[src/rtl/vscpu_pkg.sv]
// Shared definitions for the VerySimpleCPU memory subsystem: default widths,
// controller state encoding and latency-counter sizing.
package vscpu_pkg;

    localparam int VS_AW   = 14;
    localparam int VS_DW   = 32;
    localparam int LAT_MAX = 4;
    localparam int CNT_W   = $clog2(LAT_MAX);

    typedef enum logic [1:0] {
        ST_IDLE    = 2'd0,
        ST_CPU_RD  = 2'd1,
        ST_HOST_RD = 2'd2,
        ST_HOST_WR = 2'd3
    } mc_state_e;

endpackage

[src/rtl/vscpu_lat_cnt.sv]
// Loadable down-counter that times the SRAM read latency; done is high
// whenever the count has reached zero.
module vscpu_lat_cnt
    import vscpu_pkg::*;
#(
    parameter int CW = CNT_W
) (
    input  logic          clk,
    input  logic          rst,
    input  logic          load,
    input  logic [CW-1:0] load_val,
    output logic          done
);

    localparam logic [CW-1:0] CNT_ZERO = {CW{1'b0}};
    localparam logic [CW-1:0] CNT_ONE  = {{(CW-1){1'b0}}, 1'b1};

    logic [CW-1:0] cnt_r;

    // Load on read issue, otherwise count down and rest at zero
    always_ff @(posedge clk) begin
        if (rst) begin
            cnt_r <= CNT_ZERO;
        end else if (load) begin
            cnt_r <= load_val;
        end else if (cnt_r != CNT_ZERO) begin
            cnt_r <= cnt_r - CNT_ONE;
        end else begin
            cnt_r <= cnt_r;
        end
    end

    assign done = (cnt_r == CNT_ZERO);

endmodule

[src/rtl/vscpu_mem_ctrl.sv]
// Single-port SRAM controller for the VerySimpleCPU core with a host port for
// program load and debug access; the core always wins arbitration.
module vscpu_mem_ctrl
    import vscpu_pkg::*;
#(
    parameter int AW      = VS_AW,
    parameter int DW      = VS_DW,
    parameter int RAM_LAT = 1
) (
    input  logic          clk,
    input  logic          rst,
    input  logic          cpu_req,
    input  logic          cpu_we,
    input  logic [AW-1:0] cpu_addr,
    input  logic [DW-1:0] cpu_wdata,
    output logic [DW-1:0] cpu_rdata,
    output logic          cpu_vld,
    input  logic          host_req,
    input  logic          host_we,
    input  logic [AW-1:0] host_addr,
    input  logic [DW-1:0] host_wdata,
    output logic [DW-1:0] host_rdata,
    output logic          host_ack,
    output logic          ram_csb,
    output logic          ram_web,
    output logic [AW-1:0] ram_addr,
    output logic [DW-1:0] ram_din,
    input  logic [DW-1:0] ram_dout
);

    localparam logic [CNT_W-1:0] LAT_LOAD = CNT_W'(RAM_LAT - 1);

    mc_state_e     state_r;
    mc_state_e     state_nxt_s;
    logic [DW-1:0] cpu_rdata_r;
    logic [DW-1:0] host_rdata_r;
    logic          host_ack_r;
    logic          cnt_load_s;
    logic          cnt_done_s;

    vscpu_lat_cnt #(
        .CW (CNT_W)
    ) u_lat_cnt (
        .clk      (clk),
        .rst      (rst),
        .load     (cnt_load_s),
        .load_val (LAT_LOAD),
        .done     (cnt_done_s)
    );

    // Arbitration, next-state selection and same-cycle SRAM drive
    always_comb begin
        state_nxt_s = state_r;
        cnt_load_s  = 1'b0;
        cpu_vld     = 1'b0;
        ram_csb     = 1'b1;
        ram_web     = 1'b1;
        ram_addr    = {AW{1'b0}};
        ram_din     = {DW{1'b0}};
        if (rst) begin
            state_nxt_s = ST_IDLE;
        end else begin
            case (state_r)
                ST_IDLE: begin
                    cpu_vld = 1'b1;
                    if (cpu_req) begin
                        ram_csb  = 1'b0;
                        ram_addr = cpu_addr;
                        if (cpu_we) begin
                            ram_web = 1'b0;
                            ram_din = cpu_wdata;
                        end else begin
                            state_nxt_s = ST_CPU_RD;
                            cnt_load_s  = 1'b1;
                        end
                    // the ack cycle is skipped so a host still holding req is not served twice
                    end else if (host_req && !host_ack_r) begin
                        ram_csb  = 1'b0;
                        ram_addr = host_addr;
                        if (host_we) begin
                            ram_web     = 1'b0;
                            ram_din     = host_wdata;
                            state_nxt_s = ST_HOST_WR;
                        end else begin
                            state_nxt_s = ST_HOST_RD;
                            cnt_load_s  = 1'b1;
                        end
                    end else begin
                        state_nxt_s = ST_IDLE;
                    end
                end
                ST_CPU_RD: begin
                    if (cnt_done_s) begin
                        state_nxt_s = ST_IDLE;
                    end else begin
                        state_nxt_s = ST_CPU_RD;
                    end
                end
                ST_HOST_RD: begin
                    if (cnt_done_s) begin
                        state_nxt_s = ST_IDLE;
                    end else begin
                        state_nxt_s = ST_HOST_RD;
                    end
                end
                ST_HOST_WR: begin
                    state_nxt_s = ST_IDLE;
                end
                default: begin
                    state_nxt_s = ST_IDLE;
                end
            endcase
        end
    end

    // State register, read-data capture and host acknowledge
    always_ff @(posedge clk) begin
        if (rst) begin
            state_r      <= ST_IDLE;
            cpu_rdata_r  <= {DW{1'b0}};
            host_rdata_r <= {DW{1'b0}};
            host_ack_r   <= 1'b0;
        end else begin
            state_r    <= state_nxt_s;
            host_ack_r <= 1'b0;
            if ((state_r == ST_CPU_RD) && cnt_done_s) begin
                cpu_rdata_r <= ram_dout;
            end
            if ((state_r == ST_HOST_RD) && cnt_done_s) begin
                host_rdata_r <= ram_dout;
                host_ack_r   <= 1'b1;
            end
            if ((state_r == ST_IDLE) && (state_nxt_s == ST_HOST_WR)) begin
                host_ack_r <= 1'b1;
            end
        end
    end

    assign cpu_rdata  = cpu_rdata_r;
    assign host_rdata = host_rdata_r;
    assign host_ack   = host_ack_r;

endmodule
[config.mk]
export PLATFORM = ihp-sg13g2
export DESIGN_NAME = vscpu_mem_ctrl
export DESIGN_NICKNAME = d
export VERILOG_FILES = /design/src/rtl/vscpu_pkg.sv /design/src/rtl/vscpu_lat_cnt.sv /design/src/rtl/vscpu_mem_ctrl.sv
export SDC_FILE = /design/constraint.sdc
export NUM_CORES = 1
export LEC_CHECK = 0
export ABC_AREA = 1
export BUFFER_PORTS_ARGS = -buffer_cell sg13g2_buf_2
export CAP_MARGIN = 20
export CORE_MARGIN = 18
export CORE_UTILIZATION = 42
export CTS_BUF_LIST = sg13g2_buf_2
export DETAILED_ROUTE_END_ITERATION = 8
export PLACE_DENSITY = 0.81
export SYNTH_ARGS = -nofsm -noshare
export SYNTH_HDL_FRONTEND = slang
export SYNTH_SLANG_ARGS = --single-unit
[constraint.sdc]
create_clock -name clk -period 0.8 [get_ports clk]
set_input_delay 0.04 -clock clk [delete_from_list [all_inputs] [get_ports clk]]
set_output_delay 0.04 -clock clk [all_outputs]
set_load 0.005 [all_outputs]
# Word-level counts from Yosys, hierarchy flattened
# Cells that the tools add are included.
# word_totals
register_bits	69
in_bits	130
out_inout_bits	114
word_cells	55
# op_classes
n_addsub	1
n_eq_ne	4
mux	36
n_reduce_logical	9
# ops
operator	n
32-bit 2-to-1 mux	6
14-bit 2-to-1 mux	4
1-bit 2-to-1 mux	20
2-bit 2-to-1 mux	5
2-bit one-hot mux with 4 select lines	1
2-bit equality test (second input constant)	3
1-bit logical AND	4
2-bit zero test	2
2-bit by 1-bit equality test with 1-bit output (second input constant)	1
2-bit nonzero test	1
2-bit OR reduction	1
2-bit by 1-bit subtractor with 2-bit output (second input constant)	1
1-bit zero test	1

# Logic depth before layout (Yosys ltp)
# Gate-level depths: netlist of run 1.
# depth
depth_word	9
ltp_mapped	8
ltp_nobuf	7

# Hierarchy
# Synthesis of run 1 repeated with hierarchy kept, for this count alone.
# unflattened
hier_cells	419
hier_area_um2	6507.0
# by_module_without_submodules
mod	n_inst	cells_per_inst	area_per_inst_um2	seq_area_each_um2
vscpu_mem_ctrl	1	403	6282.1	3282.2
vscpu_lat_cnt	1	16	225.0	98.0

# Worst setup path before layout of run 1
# Ideal clock, no wire load.
# synth_path
kind	register to register
startpoint	register state_r[0]
endpoint	register cpu_rdata_r[10] (netlist: cpu_rdata[10])
setup_time_ns	0.123
arrival_time_ns	0.683
required_time_ns	0.677
slack_ns	-0.007
path_stages_with_launch	7
path_buffers	2
period_less_slack_ns	0.807
cell_sequence	dfrbpq_1 -> nor2b_1 -> nand2_1 -> buf_4 -> buf_4 -> o21ai_1 -> a21oi_1
# synth_via
elab_chain_cells	2
# synth_lines
element	line	source
start, declared	vscpu_mem_ctrl.sv:33	mc_state_e state_r;
start signal, assigned	vscpu_mem_ctrl.sv:124	state_r <= state_nxt_s;
2-bit by 1-bit equality test with 1-bit output	vscpu_mem_ctrl.sv:126	if ((state_r == ST_CPU_RD) && cnt_done_s) begin
1-bit logical AND	vscpu_mem_ctrl.sv:126	
end signal, assigned	vscpu_mem_ctrl.sv:120	cpu_rdata_r <= {DW{1'b0}};
end signal, assigned	vscpu_mem_ctrl.sv:127	cpu_rdata_r <= ram_dout;
end, declared	vscpu_mem_ctrl.sv:35	logic [DW-1:0] cpu_rdata_r;
# No other way between the ends.
# A chain may end at the register's enable or synchronous reset.

# Worst setup path in the final report of run 1
# layout_path
startpoint	register host_ack_r (netlist: host_ack)
endpoint	output port ram_din[23]
# layout_via
elab_chain_cells	6
# layout_lines
element	line	source
start, declared	vscpu_mem_ctrl.sv:37	logic host_ack_r;
start signal, assigned	vscpu_mem_ctrl.sv:122	host_ack_r <= 1'b0;
start signal, assigned	vscpu_mem_ctrl.sv:125	host_ack_r <= 1'b0;
start signal, assigned	vscpu_mem_ctrl.sv:131	host_ack_r <= 1'b1;
1-bit zero test	vscpu_mem_ctrl.sv:77	end else if (host_req && !host_ack_r) begin
1-bit logical AND	vscpu_mem_ctrl.sv:77	
32-bit 2-to-1 mux	vscpu_mem_ctrl.sv:77	
32-bit 2-to-1 mux	vscpu_mem_ctrl.sv:66	if (cpu_req) begin
32-bit 2-to-1 mux	vscpu_mem_ctrl.sv:63	case (state_r)
32-bit 2-to-1 mux	vscpu_mem_ctrl.sv:60	if (rst) begin
end, declared	vscpu_mem_ctrl.sv:27	output logic [DW-1:0] ram_din,
# No other way between the ends.

==> impl_metrics.toml, run 1 <==
[route]
wl_um = 23030
vias_per_cell = 5.184
wl_metal2_um = 12060
drt.antenna.violating_nets = 0
metal4_length_um = 1317
drtIter0Drc = 272
drc = 0
wl_metal3_um = 9632
routedWlPerCell_um = 25.64
drt_pre_antenna_iters = 4
vias = 4655

[placed_design]
placedCellCount = 803
place.gp.congestion = 0.5522
dpl.hpwl_um = 17040
place_ws_ns = -0.2412
numPortBuffers = 243
placedInstanceArea_um2 = 9850

[synthesis]
syn_area_um2 = 6617
synthCells = 446
ys_types = 20
syn_avg_cell_area_um2 = 14.84
yosysSeqAreaShare = 0.5109
ys_ff_latch = 69
ys_warn_count = 1

[cts]
cts_buffers = 17
clockRootBuffer = "buf_2"
cts_tree = "done"
cts_buffer_depth = 2
h-tree-depth = 4
clkTransAtPathRegs_ns = 0.06
cts_sinks = 69
clkLatencyLatePin_ns = 0.32

[setup_path]
path_class = "reg2out"
cp_max_fo = 4
cp-end-kind = "primary output"
cp_data_arrival_time_ns = 1.19
r2r_cells = 9
worstPathRequired_ns = 0.76
startpoint_type = "flip-flop"

[timing]
tightest_slew_ns = 0.1647
finClkSkew_ns = 0.009851
fin_crit_ns = 1.230
setup_slack_ns = -0.4304
drv_fanout = 1
clock.fmax_ghz = 0.8128
hold_viol = 0
hold_ws_ns = 0.1009
setup_violations = 118
slew_violations = 0
relSlewSlack = 0.9343
timing.final.crit_share = 1.538
rsz0062_at_grt = "true"

[global_routing]
first_global_vias = 4450
grt_max_degree = 17
track_usage = 0.1099
grt_pass1_wl_um = 32410
grt-ovfl-total = 0
antenna_found_initial = 0

[floorplanning]
num_tap_cells = 0
start_util = 0.4367
row_count = 32
dieArea_um2 = 26090
ios = 244
core_um2 = 15150
dieWidth_um = 161.5
die_y_um = 161.5

[pwr]
peakVddDrop_v = 0.008736
design_power_total_uw = 8385
power_density_nw_per_um2 = 697.1
power_leakage_uw = 0.3211

[min_path]
holdPathStages = 6
hp-class = "in2reg"

[layout]
antenna_cells = 0
mostFrequentLayoutCell = "buf_2"
design_area_um2 = 12030
area_growth_pct = 81.79
layout_common_cells = "buf_2 (273), inv_1 (76), tiehi (69), dfrbpq_1 (67), o21ai_1 (64)"
nNetsFinal = 1019
layout-drive-gt1-share = 0.4343
finalNonFillerCells = 898

[outcome]
violations = "max-fanout violations, negative setup slack"
status = "finished with violations"

[run]
maxCapViolCount = 0
==> routing by layer <==
| layer | vias to the layer above | track usage | part of all wire |
|---|---|---|---|
| Metal5 | - | 0 | 0.00078 |
| Metal2 | 2102 | 0.2856 | 0.52 |
| Metal4 | 2 | 0.008181 | 0.057 |
| Metal3 | 203 | 0.1615 | 0.42 |
| Metal1 | 2348 | - | - |
==> flip-flops by register name (all words and copies together) (netlist names) <==
register / flops
cpu_rdata: 32
u_lat_cnt.cnt_r: 2
host_rdata: 32
state_r: 2
host_ack: 1
==> cell families after synthesis <==
| family | Yosys count | share of synthesized area |
|---|---|---|
| buf+inv | 105 | 0.1193 |
| simple gates | 95 | 0.1113 |
| compound gates | 176 | 0.2573 |
| other cells | 1 | 0.001097 |
| flops | 69 | 0.5109 |
==> path summary, 6_finish.rpt <==
| kind | start | end | slack (ns) |
|---|---|---|---|
| worst min-delay path | cpu_we | state_r[1] | 0.10 |
| worst max register to register | state_r[0] | host_rdata[14] | -0.23 |
| worst max-delay path | host_ack | ram_din[23] | -0.43 |
| worst min register to register | host_rdata[7] | host_rdata[7] | 0.30 |
==> critical path, stage by stage (launching register included) <==
cell and delay, ns:
dfrbpq_1 0.19, inv_2 0.04, nand2_2 0.06, nor2b_2 0.12, buf_1 0.10, buf_2 0.09
a22oi_1 0.08, nor2_1 0.10, buf_2 0.10
==> power by group <==
group / total, uW / internal [uW] / switching, uW
registers: 5080 / 4980 / 95.9
logic: 2010 / 1170 / 842
clock network: 1290 / 455 / 838
==> what timing repair did <==
action                                 in CTS  in global routing
pin swaps                                  25                 45
setup endpoints to repair                 113                118
endpoints found under the hold margin      65                  0
setup buffers                              26                 24
resized for setup                          65                 82
hold buffers                               33                  0
==> per-stage QoR <==
stage               utilization  TNS, ns
floorplan                     -  -0.1878
CTS                      0.7410   -26.71
global placement         0.6495   -4.981
detailed placement       0.6500   -8.502
finish                   0.7938   -28.70
global route             0.7938   -38.94
==> synthesized netlist by cell type (all sizes together) <==
cell type / instances / area share
nor2: 41 / 0.047
nand2b: 1 / 0.0014
buf: 34 / 0.060
dfrbpq: 69 / 0.51
a21oi: 80 / 0.12
nand2: 44 / 0.049
nor2b: 5 / 0.0085
o21ai: 64 / 0.088
tiehi: 1 / 0.0011
nand3: 4 / 0.0055
inv: 71 / 0.060
a22oi: 32 / 0.052
==> area by class of cell <==
cell class | instances | area [um2]
tie | 69 | 500.8
fill | 596 | 3124
inverter | 71 | 408.2
clock buffer | 17 | 154.2
multi-input combinational | 271 | 2578
clock inverter | 11 | 59.88
timing repair buffer | 390 | 4944
sequential | 69 | 3384
Note: power is estimated with default switching activity, not from simulation.
==> run 2, diff against run 1 <==
--- a/config.mk
+++ b/config.mk
@@ -8,11 +8,13 @@
 export ABC_AREA = 1
 export BUFFER_PORTS_ARGS = -buffer_cell sg13g2_buf_2
 export CAP_MARGIN = 20
+export CELL_PAD_IN_SITES_DETAIL_PLACEMENT = 0
+export CELL_PAD_IN_SITES_GLOBAL_PLACEMENT = 1
 export CORE_MARGIN = 18
-export CORE_UTILIZATION = 42
+export CORE_UTILIZATION = 30
 export CTS_BUF_LIST = sg13g2_buf_2
 export DETAILED_ROUTE_END_ITERATION = 8
-export PLACE_DENSITY = 0.81
+export PLACE_DENSITY = 0.79
 export SYNTH_ARGS = -nofsm -noshare
 export SYNTH_HDL_FRONTEND = slang
 export SYNTH_SLANG_ARGS = --single-unit
==> run 2 against run 1 <==
Clock power is essentially flat. Design area shrank 2.9%. Fmax up 3.2%. Critical endpoint unchanged. Largest cell class unchanged. Critical path type unchanged. The flow still finishes with violations (max-fanout violations, negative setup slack). Highest routed layer is now Metal4. Sequential share of layout area increased by 0.85 points.
==> impl_metrics.toml, run 2 (synthesis results as in run 1) <==
[outcome]
status = "finished with violations"
violations = "max-fanout violations, negative setup slack"

[layout]
area_growth_pct = 76.53
mostFrequentLayoutCell = "buf_2"
antenna_cells = 0
post-route-util = 0.5360
fill_cells = 1235
multi_input_area_um2 = 2537
regArea_um2 = 3386
layout_common_cells = "buf_2 (274), inv_1 (76), tiehi (69), dfrbpq_1 (66), o21ai_1 (64)"
nNetsFinal = 1005
layout-drive-gt1-share = 0.4208

[setup_path]
path_buf_inv = 5
crit_end = "ram_din[23]"
cp-startpoint = "host_ack"
path_delay_family = "buffers and inverters"
r2r_slack_ns = -0.25
cp-end-kind = "primary output"
cp_max_fo = 5
startpoint_type = "flip-flop"
cpMostUsedCell = "buf_8"
r2r_start = "state_r[0]"
cp_cell_sequence = "inv_4, nand2_2, nor2b_2, buf_8, buf_8, buf_8, a22oi_1, nor2_1, buf_2"
max_stage_delay_ns = 0.21
r2r_cells = 9
cp_data_arrival_time_ns = 1.15
worstPathRequired_ns = 0.76
crit_cells = 9
path_class = "reg2out"
cp_slowest_cell = "dfrbpq_2"
r2r_end = "host_rdata[19]"

[pwr]
power.switching_uw = 1681
power_density_nw_per_um2 = 701.8
pwr-share-clk = 0.155
pwr-share-comb = 0.225
peakVddDrop_v = 0.01160
p_sw_frac = 0.2051
p_seq_frac = 0.620
intPower_uw = 6516
design_power_total_uw = 8198
power_leakage_uw = 0.7329

[timing]
clock.fmax_ghz = 0.8387
tns_ns = -30.16
timing.final.crit_share = 1.490
setup_violations = 118
tightest_slew_ns = 0.1898
relSlewSlack = 0.9243
fin_crit_ns = 1.192
slew_violations = 0
setup_slack_ns = -0.3923
finClkSkew_ns = 0.007900
hold_viol = 0
drv_fanout = 1
rsz0062_at_grt = "true"

[cts]
cts_sinks = 69
cts_tree = "done"
clkTransAtPathRegs_ns = 0.06
cts_buffer_depth = 2
clockRootBuffer = "buf_2"
cts_buffers = 17
h-tree-depth = 4
clkLatencyLatePin_ns = 0.34

[route]
routedWlPerCell_um = 23.88
vias_per_cell = 4.881
wl_um = 21110
drt_pre_antenna_iters = 4
drtIter0Drc = 162
drc = 0
vias = 4315
drt.antenna.violating_nets = 0

[min_path]
hp-class = "in2reg"
min_from = "cpu_req"

[global_routing]
grt-ovfl-total = 0
antenna_found_initial = 0
grt_pass1_wl_um = 30710
grt_max_degree = 17
track_usage = 0.07976
first_global_vias = 4421

[floorplanning]
die_y_um = 184.5
ios = 244
dieWidth_um = 184.5
row_count = 39
start_util = 0.3036
dieArea_um2 = 34050
num_tap_cells = 0
core_um2 = 21790

[placed_design]
place.gp.congestion = 0.5583
numPortBuffers = 243
dpl.hpwl_um = 17140

[run]
maxCapViolCount = 0
## run 2: repair_timing
action                     4_1_cts  5_1_grt
setup buffers                   17       10
resized for setup               85       29
hold buffers                    34        0
setup endpoints to repair      114      119
hold endpoints to repair        65        0
pin swaps                       28       28
## run 2: final cells by class
class	instances	area share
multi-input combinational	271	0.2171
clock inverter	11	0.005126
clock buffer	17	0.01320
tie	69	0.04287
timing repair buffer	376	0.3962
inverter	71	0.03557
sequential	69	0.2898
## run 2: power by group through the flow
stage	Sequential, uW	Combinational [uW]	Clock [uW]
5_1_grt	5090	1990	1480
6_report	5080	1850	1270
2_1_floorplan	5140	547	0
4_1_cts	5080	1750	1320
3_5_place_dp	5160	1320	0
3_3_place_gp	5160	1300	0
## run 2: per-stage QoR
step / setup WS [ns] / area [um2] / hold WS, ns / std cells
finish: -0.3923 / 11680 / 0.02927 / 884
CTS: -0.4262 / 11470 / 0.01431 / 879
global placement: -0.09343 / 9789 / 0.1772 / 801
detailed placement: -0.2200 / 9796 / 0.1679 / 802
floorplan: -0.006795 / 7111 / 0.09272 / 514
global route: -0.5232 / 11680 / 0.01087 / 884
## run 2: per-layer routing
layer   routed length (um)  vias to the layer above  track usage
Metal1                   -                     2323            -
Metal2               11150                     1930       0.2011
Metal3                9595                       62       0.1255
Metal4                 359                        0    0.0009267
Metal5                   0                        -            0
## run 2: how the worst min path moves through the flow
stage                     slack [ns]          to  depth (start not counted)
after floorplan                 0.09  state_r[1]                          1
after global placement          0.18  state_r[1]                          2
after detailed placement        0.17  state_r[1]                          2
after CTS                       0.01  state_r[1]                          4
after global routing            0.01  state_r[1]                          4
final                           0.03  state_r[1]                          4
## run 2: worst register-to-register path, stage by stage (launching register included)
cell,delay (ns)
dfrbpq_2,0.20
buf_2,0.08
buf_8,0.07
buf_8,0.07
nor2b_2,0.06
nand2_2,0.11
buf_16,0.12
buf_16,0.08
o21ai_1,0.10
a21oi_1,0.05
